## config.mk

```make
export PLATFORM = ihp-sg13g2
export DESIGN_NAME = pe_fetch
export DESIGN_NICKNAME = d
export VERILOG_FILES = /design/src/rtl/pe_fetch_pkg.sv /design/src/rtl/pe_fetch.sv
export SDC_FILE = /design/constraint.sdc
export NUM_CORES = 1
export LEC_CHECK = 0
export BUFFER_PORTS_ARGS = -buffer_cell sg13g2_buf_2
export CAP_MARGIN = 20
export CORE_ASPECT_RATIO = 0.6
export CORE_MARGIN = 20
export CORE_UTILIZATION = 40
export CTS_CLUSTER_DIAMETER = 200
export DETAILED_ROUTE_END_ITERATION = 10
export PLACE_DENSITY = 0.79
export RECOVER_POWER = 100
export SYNTH_ARGS = -nofsm -noshare
export SYNTH_HDL_FRONTEND = slang
export SYNTH_SLANG_ARGS = --single-unit
```

## constraint.sdc

```tcl
create_clock -name clk -period 1.3 [get_ports clk]
set_input_delay 0 -clock clk [delete_from_list [all_inputs] [get_ports clk]]
set_output_delay 0 -clock clk [all_outputs]
set_load 0.005 [all_outputs]
```

## src/rtl/pe_fetch_pkg.sv

```systemverilog
// Shared types and width helpers for the PE instruction-fetch stage.
package pe_fetch_pkg;

  typedef enum logic [1:0] {
    IDLE   = 2'd0,
    LAUNCH = 2'd1,
    FETCH  = 2'd2,
    DRAIN  = 2'd3
  } fetch_state_t;

  function automatic int pc_w(input int inst_word);
    return (inst_word > 1) ? $clog2(inst_word) : 1;
  endfunction

  // One extra bit so a full bank (INST_WORD words) is representable.
  function automatic int len_w(input int inst_word);
    return pc_w(inst_word) + 1;
  endfunction

endpackage

```

## src/rtl/pe_fetch.sv

```systemverilog
// Program counter / instruction fetch: walks prog_len words iter times over the
// banked instruction memory and hands each word to decode with a valid/stall handshake.
//
// state  | meaning
// IDLE   | waiting for start_i, memory idle
// LAUNCH | one cycle, pulses r_switch_o to advance the read bank
// FETCH  | issues one read per unstalled cycle, pc wraps per iteration
// DRAIN  | waits for the last read to be accepted, then pulses done_o
module pe_fetch
  import pe_fetch_pkg::*;
#(
  parameter int INST_WIDTH = 64,
  parameter int INST_WORD  = 32,
  parameter int ITER_W     = 8,
  localparam int PC_W      = pc_w(INST_WORD),
  localparam int LEN_W     = len_w(INST_WORD)
) (
  input  logic                  clk,
  input  logic                  rst_n,
  input  logic                  start_i,
  input  logic                  abort_i,
  input  logic [LEN_W-1:0]      prog_len_i,
  input  logic [ITER_W-1:0]     iter_i,
  input  logic                  stall_i,
  output logic [PC_W-1:0]       addr_r,
  output logic                  cen_r,
  output logic                  gwen_r,
  output logic                  r_switch_o,
  input  logic [INST_WIDTH-1:0] inst_i,
  output logic [INST_WIDTH-1:0] inst_o,
  output logic                  inst_valid_o,
  output logic                  busy_o,
  output logic                  done_o
);

  fetch_state_t      state;
  logic [PC_W-1:0]   pc;
  logic [LEN_W-1:0]  len;
  logic [ITER_W-1:0] iter;
  logic [ITER_W-1:0] iter_cnt;
  logic              rd_pend;
  logic              issue;
  logic              last_word;
  logic              last_iter;

  assign issue     = (state == FETCH) && !stall_i;
  assign last_word = ({1'b0, pc} == (len - LEN_W'(1)));
  assign last_iter = (iter_cnt == (iter - ITER_W'(1)));

  assign cen_r        = !issue;
  assign gwen_r       = 1'b1;
  assign addr_r       = pc;
  assign r_switch_o   = (state == LAUNCH);
  assign inst_o       = inst_i;
  assign inst_valid_o = rd_pend;
  assign busy_o       = (state != IDLE);

  always_ff @(posedge clk or negedge rst_n) begin
    if (!rst_n) begin
      state    <= IDLE;
      pc       <= '0;
      len      <= '0;
      iter     <= '0;
      iter_cnt <= '0;
      rd_pend  <= 1'b0;
      done_o   <= 1'b0;
    end else begin
      done_o  <= 1'b0;
      // A stalled word stays pending; the SRAM output holds because no read is issued.
      rd_pend <= issue | (rd_pend & stall_i);
      if (abort_i) begin
        state   <= IDLE;
        rd_pend <= 1'b0;
      end else begin
        case (state)
          IDLE: begin
            if (start_i) begin
              len      <= prog_len_i;
              iter     <= (iter_i == '0) ? ITER_W'(1) : iter_i;
              pc       <= '0;
              iter_cnt <= '0;
              state    <= LAUNCH;
            end
          end
          LAUNCH: state <= (len == '0) ? DRAIN : FETCH;
          FETCH: begin
            if (issue) begin
              if (last_word) begin
                if (last_iter) begin
                  state <= DRAIN;
                end else begin
                  pc       <= '0;
                  iter_cnt <= iter_cnt + ITER_W'(1);
                end
              end else begin
                pc <= pc + PC_W'(1);
              end
            end
          end
          DRAIN: begin
            if (!(rd_pend && stall_i)) begin
              state  <= IDLE;
              done_o <= 1'b1;
            end
          end
          default: state <= IDLE;
        endcase
      end
    end
  end

endmodule

```

# Yosys cells after proc, flatten, opt, wreduce, memory -nomap -nowiden
# Index checks and enable logic that the tools add are counted.
totals:
  in_bits: 83
  out_inout_bits: 75
  register_bits: 31
classes:
  n_mux: 23
  addsub: 4
  n_bitwise: 3
  reduce_logical: 13
  n_eq_ne: 15
op_table:
  columns: ["operator", "n"]
  rows:
  - ["$mux 8", 5]
  - ["$mux 5", 4]
  - ["$ne 3x3->1 const B", 6]
  - ["$pmux 8 s2", 1]
  - ["$mux 2", 6]
  - ["$pmux 5 s2", 1]
  - ["$reduce_and 5->1", 2]
  - ["$add 8x1->8 const B", 1]
  - ["$eq 8x8->1", 1]
  - ["$logic_not 8->1", 1]
  - ["$ne 2x2->1 const B", 4]
  - ["$pmux 2 s4", 1]
  - ["$sub 8x1->8 const B", 1]
  - ["$eq 5x6->1", 1]
  - ["$logic_not 6->1", 1]
  - ["$reduce_and 6->1", 1]
  - ["$sub 6x1->6 const B", 1]
  - ["$add 5x1->5 const B", 1]
  - ["$mux 1", 5]
  - ["$eq 2x2->1 const B", 2]
  - ["$reduce_bool 2->1", 2]
  - ["$reduce_and 3->1", 1]
  - ["$eq 2x1->1 const B", 1]
  - ["$logic_and 1x1->1", 2]
  - ["other kinds (5)", 6]

# Depth between registers and ports, before layout
# Gate-level depths: netlist of the first run.
depth:
  depth_word: 7
  depth_mapped: 8
  depth_no_buf: 7

# Least setup slack after synthesis of the first run
# No wires, ideal clock.
synth_path:
  path_type: "register -> register"
  start: "register iter[1]"
  end: "register iter_cnt[2]"
  path_slack_ns: -0.146
  n_path_buf: 1
  arrival_ns: 1.320
  setup_time_ns: 0.126
  stages_incl_launch_ff: 9
  t_required_ns: 1.174
  cell_sequence: "dfrbpq_1 -> nor4_2 -> xnor2_1 -> or3_2 -> and2_1 -> o21ai_1 -> buf_4 -> or4_1 -> nand3_1"
synth_between:
  elab_chain_cells: 4
synth_rtl:
  columns: ["element", "line", "rtl"]
  rows:
  - ["from (decl)", "pe_fetch.sv:39", "logic [ITER_W-1:0] iter;"]
  - ["from (signal assigned)", "pe_fetch.sv:79", "iter <= (iter_i == '0) ? ITER_W'(1) : iter_i;"]
  - ["$sub 8x1->8", "pe_fetch.sv:48", "assign last_iter = (iter_cnt == (iter - ITER_W'(1)));"]
  - ["$eq 8x8->1", "pe_fetch.sv:48", null]
  - ["$ne 2x2->1 (no source line)", null, null]
  - ["$reduce_and 6->1 (no source line)", null, null]
  - ["to (signal assigned)", "pe_fetch.sv:93", "iter_cnt <= iter_cnt + ITER_W'(1);"]
  - ["to (decl)", "pe_fetch.sv:40", "logic [ITER_W-1:0] iter_cnt;"]
# Every way passes these cells.
# A chain may end at the register's enable or synchronous reset.

# Worst setup path after layout of the first run
layout_path:
  start: "register iter[3]"
  end: "register iter_cnt[4]"
# The elaborated chain is that of the path after synthesis.

==> results of run 1 <==
-- Yosys cell counts --
master and n:
a21oi_2 1, a21oi_1 6, nor2b_1 13, nand2b_1 3
or4_2 6, xnor2_1 3, tiehi 1, and2_1 13
nand3b_1 6, nand4_1 3, xor2_1 3, buf_1 68
nor2_1 13, a22oi_1 4, nor4_1 3, nor4_2 1
nand2_2 2, nor3_1 7, or2_1 3, or3_2 2
or4_1 3, dfrbpq_1 31, mux2_1 18, and3_1 1
nand2_1 16, and4_2 1, a221oi_1 5, nand3_1 11
or3_1 2, buf_4 2, inv_1 15, o21ai_1 21
-- registers in the layout (all words and copies together), names as in the netlist --
name	flops
inst_valid_o	1
iter	8
len	6
iter_cnt	8
done_o	1
addr_r	5
state	2
-- power groups by stage --
stage               Sequential [µW]  Clock (µW)  Combinational [µW]
floorplan                      1850           0                 652
global placement               1860           0                 990
detailed placement             1870           0                1030
CTS                            1870         541                1120
global route                   1910         579                1300
finish                         1870         524                1190
-- worst max-delay path, delay by kind of cell (launching register included) --
| family | cells | cell delay, ns |
|---|---|---|
| and+or+nand+nor | 5 | 0.68 |
| AOI/OAI and AO/OA | 2 | 0.22 |
| DFF | 1 | 0.20 |
| buffers and inverters | 2 | 0.28 |
-- worst max path at each step --
stage,slack [ns],depth (start not counted),endpoint,from
global route,-0.29,9,iter_cnt[5],iter[3]
floorplan,-0.13,8,iter_cnt[2],iter[0]
finish,-0.18,9,iter_cnt[4],iter[3]
CTS,-0.12,9,iter_cnt[5],iter[3]
detailed placement,-0.13,8,iter_cnt[6],iter[1]
global placement,-0.1,10,iter_cnt[6],iter[3]
-- area by class of cell --
class	instances	area (µm²)	area share, %
Timing Repair Buffer	114	1090	22.8
Clock buffer	13	160	3.36
Tie cell	1	7.26	0.153
Sequential cell	31	1530	32.2
Multi-Input combinational cell	170	1890	39.7
Clock inverter	1	5.44	0.114
Inverter	15	81.6	1.72
-- metal layers --
metal,wire length (µm),GRT usage [%],up-vias
Metal1,-,-,1057
Metal2,3880,11.9,958
Metal3,4070,10.2,76
Metal4,300,0.300,0
Metal5,0,0,-
-- cell usage in the layout, fill, tap and decap left out, types with 3 or more instances in the layout --
master and count:
nand2_1 16, xor2_1 3, nor3_1 6, nand3b_1 6, dlygate4sd3_1 16, nor2b_1 12, inv_1 16, buf_4 9
nand3_1 11, mux2_1 18, and2_1 12, a21oi_1 6, or2_1 3, buf_2 26, a22oi_1 4, dfrbpq_1 24
xnor2_1 3, or4_2 6, or4_1 3, nor2_1 13, o21ai_1 21, dfrbpq_2 7, a221oi_1 5, buf_8 4
nand4_1 3, buf_1 72, nand2b_1 3
-- stage by stage --
| stage | hold WS (ns) | setup slack (ns) | setup TNS (ns) |
|---|---|---|---|
| final | 0.00000418 | -0.181 | -1.76 |
| after global routing | 0.0000393 | -0.294 | -3.37 |
| after CTS | 0.0000202 | -0.122 | -1.28 |
| after detailed placement | 0.0000202 | -0.135 | -1.45 |
| after global placement | 0.0000202 | -0.0986 | -0.929 |
| after floorplan | 0.0527 | -0.133 | -0.731 |
-- cells by family (layout without fill, tap and decap cells) --
kind of cell | Yosys count | in the layout
xor+xnor | 6 | 6
mux | 18 | 18
flops | 31 | 31
buf+inv | 85 | 143
compound gates | 37 | 37
other cells | 1 | 1
simple gates | 109 | 109
-- what timing repair did --
action,CTS,global route
resized for setup,8,7
hold buffers,15,1
hold endpoints to repair,18,4
setup buffers,7,3
endpoints found under the setup margin,14,14
pin swaps,17,12
==> flow_metrics.py, run 1 <==
metrics = {
    "clock_network": {
        "cts_tree": "built",
        "path_clk_slew_ns": 0.04,
        "cts_buffers": 9,
        "cts_root_buffer": "buf_4",
        "ctsHtreeMaxLevel": 3,
        "cts.sinks": 31,
        "insertion_delay_ns": 0.23,
        "clock_path_buffers": 2,
    },
    "route": {
        "postRouteAntennaNets": 0,
        "vias": 2091,
        "viasPerCell": 6.06,
        "drt_iter0_drc": 92,
        "wl_per_cell_um": 23.9,
        "wirelength_um": 8240,
        "drc": 0,
        "first_pass_iters": 4,
    },
    "grt": {
        "antenna_found_initial": 0,
        "grt_max_degree": 9,
        "first_global_vias": 2064,
        "globalRouteOverflowTotal": 0,
        "grt_util_all_layers_pct": 5.57,
        "grt_pass1_wl_um": 12400,
    },
    "worst_setup_path": {
        "endpoint_kind": "flop",
        "max_stage_delay_ns": 0.24,
        "cp-start-kind": "flop",
        "ff2ff_path_depth": 9,
        "reg2reg_from": "iter[3]",
        "required_ns": 1.41,
        "cp_max_fo": 6,
        "cp_cell_sequence": "nor4_2 -> buf_2 -> a221oi_1 -> nand3b_1 -> nand3b_1 -> o21ai_1 -> buf_2 -> or4_2 -> nand3_1",
        "r2r_slack_ns": -0.18,
        "worst-setup-path-type": "flop to flop",
        "r2r_end": "iter_cnt[4]",
        "arrival_ns": 1.59,
        "crit_path_top_delay_cell": "or4_2",
    },
    "cells_and_area": {
        "fillCellCount": 514,
        "area_growth_pct": 19.1,
        "utilization_pct": 51.5,
        "nets": 425,
        "stdcell_count": 345,
        "final_area_um2": 4760,
        "antenna_cells": 0,
        "drive_above_1_share_pct": 18.3,
    },
    "floorplanning": {
        "die_h_um": 117,
        "start_util_pct": 43.2,
        "dieWidth_um": 169,
        "fp-row-count": 19,
        "die_area_um2": 19800,
        "n_tap_cell": 0,
        "ios": 158,
        "coreArea_um2": 9240,
    },
    "timing": {
        "hold_violations": 0,
        "fmax_mhz": 675,
        "drv_fanout": 0,
        "skew_ns": 0.00600,
        "fin_crit_sh_pct": 114,
        "setup_viol": 14,
        "slew_headroom_pct": 88.8,
        "min_period_ns": 1.48,
        "setup_ws_ns": -0.181,
        "worstMarginPinSlew_ns": 0.280,
        "rsz0062_at_grt": "yes",
        "final-max-slew-violation-count": 0,
    },
    "synth": {
        "ys_seq_elements": 31,
        "synth_comb_area_leader": "simple AND/OR/NAND/NOR gates",
        "yosys.area_share.simple_pct": 26.9,
        "ys_seq_area_share_pct": 38.0,
        "synth-xor-area-share_pct": 2.18,
        "ys_warn_count": 1,
        "synth_top_area_share_pct": 38.0,
        "synthTopCellsByArea": "dfrbpq_1, buf_1, mux2_1, o21ai_1, and2_1",
        "syn-num-nets": 370,
        "ys_types": 32,
        "synth-compound-area-share_pct": 9.40,
        "syn_area_per_cell_um2": 13.9,
        "muxShareOfSynthArea_pct": 8.18,
        "syn_area_um2": 3990,
        "syn_inst": 287,
        "synth_area_leader_cell": "dfrbpq_1",
    },
    "power": {
        "power_frac_seq_pct": 52.3,
        "p_leak_uw": 0.312,
        "p_int_uw": 2620,
        "power_uw": 3580,
        "power_density_nw_per_um2": 753,
        "sw_frac_of_total_pct": 26.9,
        "irDropWorstVdd_v": 0.00526,
        "power_switching_uw": 965,
        "combPwrFrac_pct": 33.1,
        "pwr-share-clk_pct": 14.6,
    },
    "hold_path": {
        "hold_class": "input pin to output port",
        "holdCritStartpoint": "inst_i[5]",
        "min_to": "inst_o[5]",
        "whs_path_depth": 0,
    },
    "placed_design": {
        "portBuffers": 28,
        "place_area_um2": 4200,
        "placed_cells": 306,
        "gp_congestion": 0.521,
        "post-dp-hpwl_um": 6120,
    },
    "status": {
        "violations": "negative setup slack",
        "status": "finished, violations left",
    },
    "run": {
        "maxCapViolCount": 0,
    },
}
No activity file was read; power rests on OpenSTA's default activity.
==> run 2: changes to the inputs <==
--- a/config.mk
+++ b/config.mk
@@ -9,10 +9,10 @@
 export CAP_MARGIN = 20
 export CORE_ASPECT_RATIO = 0.6
 export CORE_MARGIN = 20
-export CORE_UTILIZATION = 40
+export CORE_UTILIZATION = 35
 export CTS_CLUSTER_DIAMETER = 200
 export DETAILED_ROUTE_END_ITERATION = 10
-export PLACE_DENSITY = 0.79
+export PLACE_DENSITY = 0.7
 export RECOVER_POWER = 100
 export SYNTH_ARGS = -nofsm -noshare
 export SYNTH_HDL_FRONTEND = slang
==> constraint.sdc (replaced) <==
create_clock -name clk -period 1.3 [get_ports clk]
set_input_delay 0 -clock clk [delete_from_list [all_inputs] [get_ports clk]]
set_output_delay 0 -clock clk [all_outputs]
set_load 0.1 [all_outputs]
==> run 2 against run 1 <==
Compared with the run above: the flow still finishes with violations (negative setup slack); worst setup slack improved by 0.032 ns; utilization decreased by 8.1 points; critical path depth unchanged; total power grew 5.1%; sequential share of layout area grew 0.30 points; critical endpoint is now iter_cnt[0]; cell area is 0.57% lower; global-route usage is 0.65 points lower; clock-buffer cell count is 2 higher; wire length is 4.7% lower.
==> flow_metrics.py, run 2 (synthesis results as in run 1) <==
metrics = {
    "worst_setup_path": {
        "required_ns": 1.39,
        "max_stage_delay_ns": 0.20,
        "crit_cells": 9,
        "cp_top_family": "simple AND/OR/NAND/NOR gates",
        "r2r_end": "iter_cnt[0]",
        "crit_path_start": "iter[0]",
        "endpoint_kind": "flop",
        "cp_cell_sequence": "nor4_2 -> buf_2 -> xnor2_1 -> or3_2 -> and2_1 -> o21ai_1 -> buf_2 -> a21oi_2 -> o21ai_1",
        "crit_end": "iter_cnt[0]",
        "worst-setup-path-type": "flop to flop",
        "cp-start-kind": "flop",
        "critPathBufInv": 2,
        "crit_path_top_delay_cell": "dfrbpq_2",
        "arrival_ns": 1.54,
        "ff2ff_path_depth": 9,
        "r2r_slack_ns": -0.15,
        "reg2reg_from": "iter[0]",
        "cp_max_fo": 8,
    },
    "cells_and_area": {
        "final_common_cell": "buf_1",
        "largest_registers": "iter x8, iter_cnt x8, len x6",
        "fillCellCount": 687,
        "most-common-layout-cells": "buf_1, o21ai_1, dfrbpq_1, buf_2, mux2_1",
        "drive_above_1_share_pct": 16.5,
        "antenna_cells": 0,
        "nets": 423,
        "layout.area.seq_um2": 1540,
        "multi_input_area_um2": 1870,
        "area_growth_pct": 18.4,
        "final_area_um2": 4730,
    },
    "route": {
        "first_pass_iters": 4,
        "drc": 0,
        "drt_iter0_drc": 56,
        "viasPerCell": 5.77,
        "postRouteAntennaNets": 0,
        "vias": 1989,
        "wl_per_cell_um": 22.8,
        "wirelength_um": 7860,
    },
    "power": {
        "irDropWorstVdd_v": 0.0248,
        "pwr-share-clk_pct": 14.6,
        "sw_frac_of_total_pct": 30.5,
        "power_frac_seq_pct": 49.7,
        "power_density_nw_per_um2": 796,
        "p_int_uw": 2620,
        "combPwrFrac_pct": 35.7,
        "power_switching_uw": 1150,
        "p_leak_uw": 0.410,
        "power_uw": 3770,
    },
    "floorplanning": {
        "coreArea_um2": 10900,
        "ios": 158,
        "n_tap_cell": 0,
        "fp-row-count": 21,
        "die_h_um": 123,
        "die_area_um2": 21800,
        "start_util_pct": 36.6,
        "dieWidth_um": 178,
    },
    "clock_network": {
        "ctsHtreeMaxLevel": 3,
        "path_clk_slew_ns": 0.04,
        "cts_root_buffer": "buf_4",
        "cts.sinks": 31,
        "cts_buffers": 9,
        "clock_path_buffers": 2,
        "cts_tree": "built",
        "insertion_delay_ns": 0.22,
    },
    "status": {
        "violations": "negative setup slack",
        "status": "finished, violations left",
    },
    "grt": {
        "grt_util_all_layers_pct": 4.92,
        "antenna_found_initial": 0,
        "globalRouteOverflowTotal": 0,
        "grt_pass1_wl_um": 12200,
        "first_global_vias": 2090,
        "grt_max_degree": 9,
    },
    "hold_path": {
        "hold_class": "input pin to output port",
        "whs_path_depth": 0,
    },
    "placed_design": {
        "portBuffers": 28,
        "place_area_um2": 4190,
        "post-dp-hpwl_um": 6060,
        "gp_congestion": 0.501,
    },
    "timing": {
        "setup_viol": 14,
        "hold_violations": 0,
        "skew_ns": 0.00484,
        "min_period_ns": 1.45,
        "rsz0062_at_grt": "yes",
        "final-max-slew-violation-count": 0,
        "worstMarginPinSlew_ns": 0.431,
        "slew_headroom_pct": 82.8,
        "fin_crit_sh_pct": 111,
        "setup_tns_ns": -1.58,
        "drv_fanout": 0,
        "fmax_mhz": 690,
        "setup_ws_ns": -0.149,
    },
    "run": {
        "maxCapViolCount": 0,
    },
}
==> run 2: layer usage <==
| metal | GRT usage [%] | up-vias | wire length [µm] |
|---|---|---|---|
| Metal1 | - | 1057 | - |
| Metal2 | 9.85 | 895 | 3640 |
| Metal3 | 9.65 | 37 | 4090 |
| Metal4 | 0.163 | 0 | 124 |
| Metal5 | 0 | - | 0 |
==> run 2: how the worst min path moves through the flow <==
stage,from,endpoint,slack (ns)
floorplan,abort_i,inst_valid_o,0.05
global placement,inst_i[23],inst_o[23],0.0004
detailed placement,inst_i[23],inst_o[23],0.0004
CTS,inst_i[23],inst_o[23],0.0004
global route,inst_i[39],inst_o[39],0.0007
finish,inst_i[23],inst_o[23],0.00007
==> run 2: power groups by stage <==
stage | registers [µW] | clock network (µW) | logic (µW)
final | 1870 | 549 | 1340
after detailed placement | 1870 | 0 | 1230
after global routing | 1910 | 610 | 1460
after CTS | 1870 | 570 | 1340
after floorplan | 1990 | 0 | 1040
after global placement | 1860 | 0 | 1190
==> run 2: layout make-up <==
| type | count | area share (%) |
|---|---|---|
| Multi-Input combinational cell | 170 | 39.4 |
| Sequential cell | 31 | 32.5 |
| Timing Repair Buffer | 112 | 22.4 |
| Clock buffer | 15 | 3.68 |
| Inverter | 15 | 1.73 |
| Tie cell | 1 | 0.153 |
| Clock inverter | 1 | 0.115 |
==> run 2: what timing repair did <==
action                                  in CTS  in global routing
pin swaps                                    6                  8
endpoints found under the setup margin      14                 14
setup buffers                                7                  2
hold endpoints to repair                    16                  1
gates cloned                                 0                  0
gates resized for setup                      8                  2
hold buffers                                15                  1
==> run 2: stage by stage <==
step / setup slack [ns] / hold WS, ns / utilization (%) / std cells
2_1_floorplan: -0.268 / 0.0527 / - / 287
3_3_place_gp: -0.107 / 0.000398 / 38.4 / 304
3_5_place_dp: -0.158 / 0.000398 / 38.4 / 304
4_1_cts: -0.141 / 0.000398 / 43.4 / 342
5_1_grt: -0.263 / 0.000746 / 43.4 / 345
6_report: -0.149 / 0.0000724 / 43.4 / 345
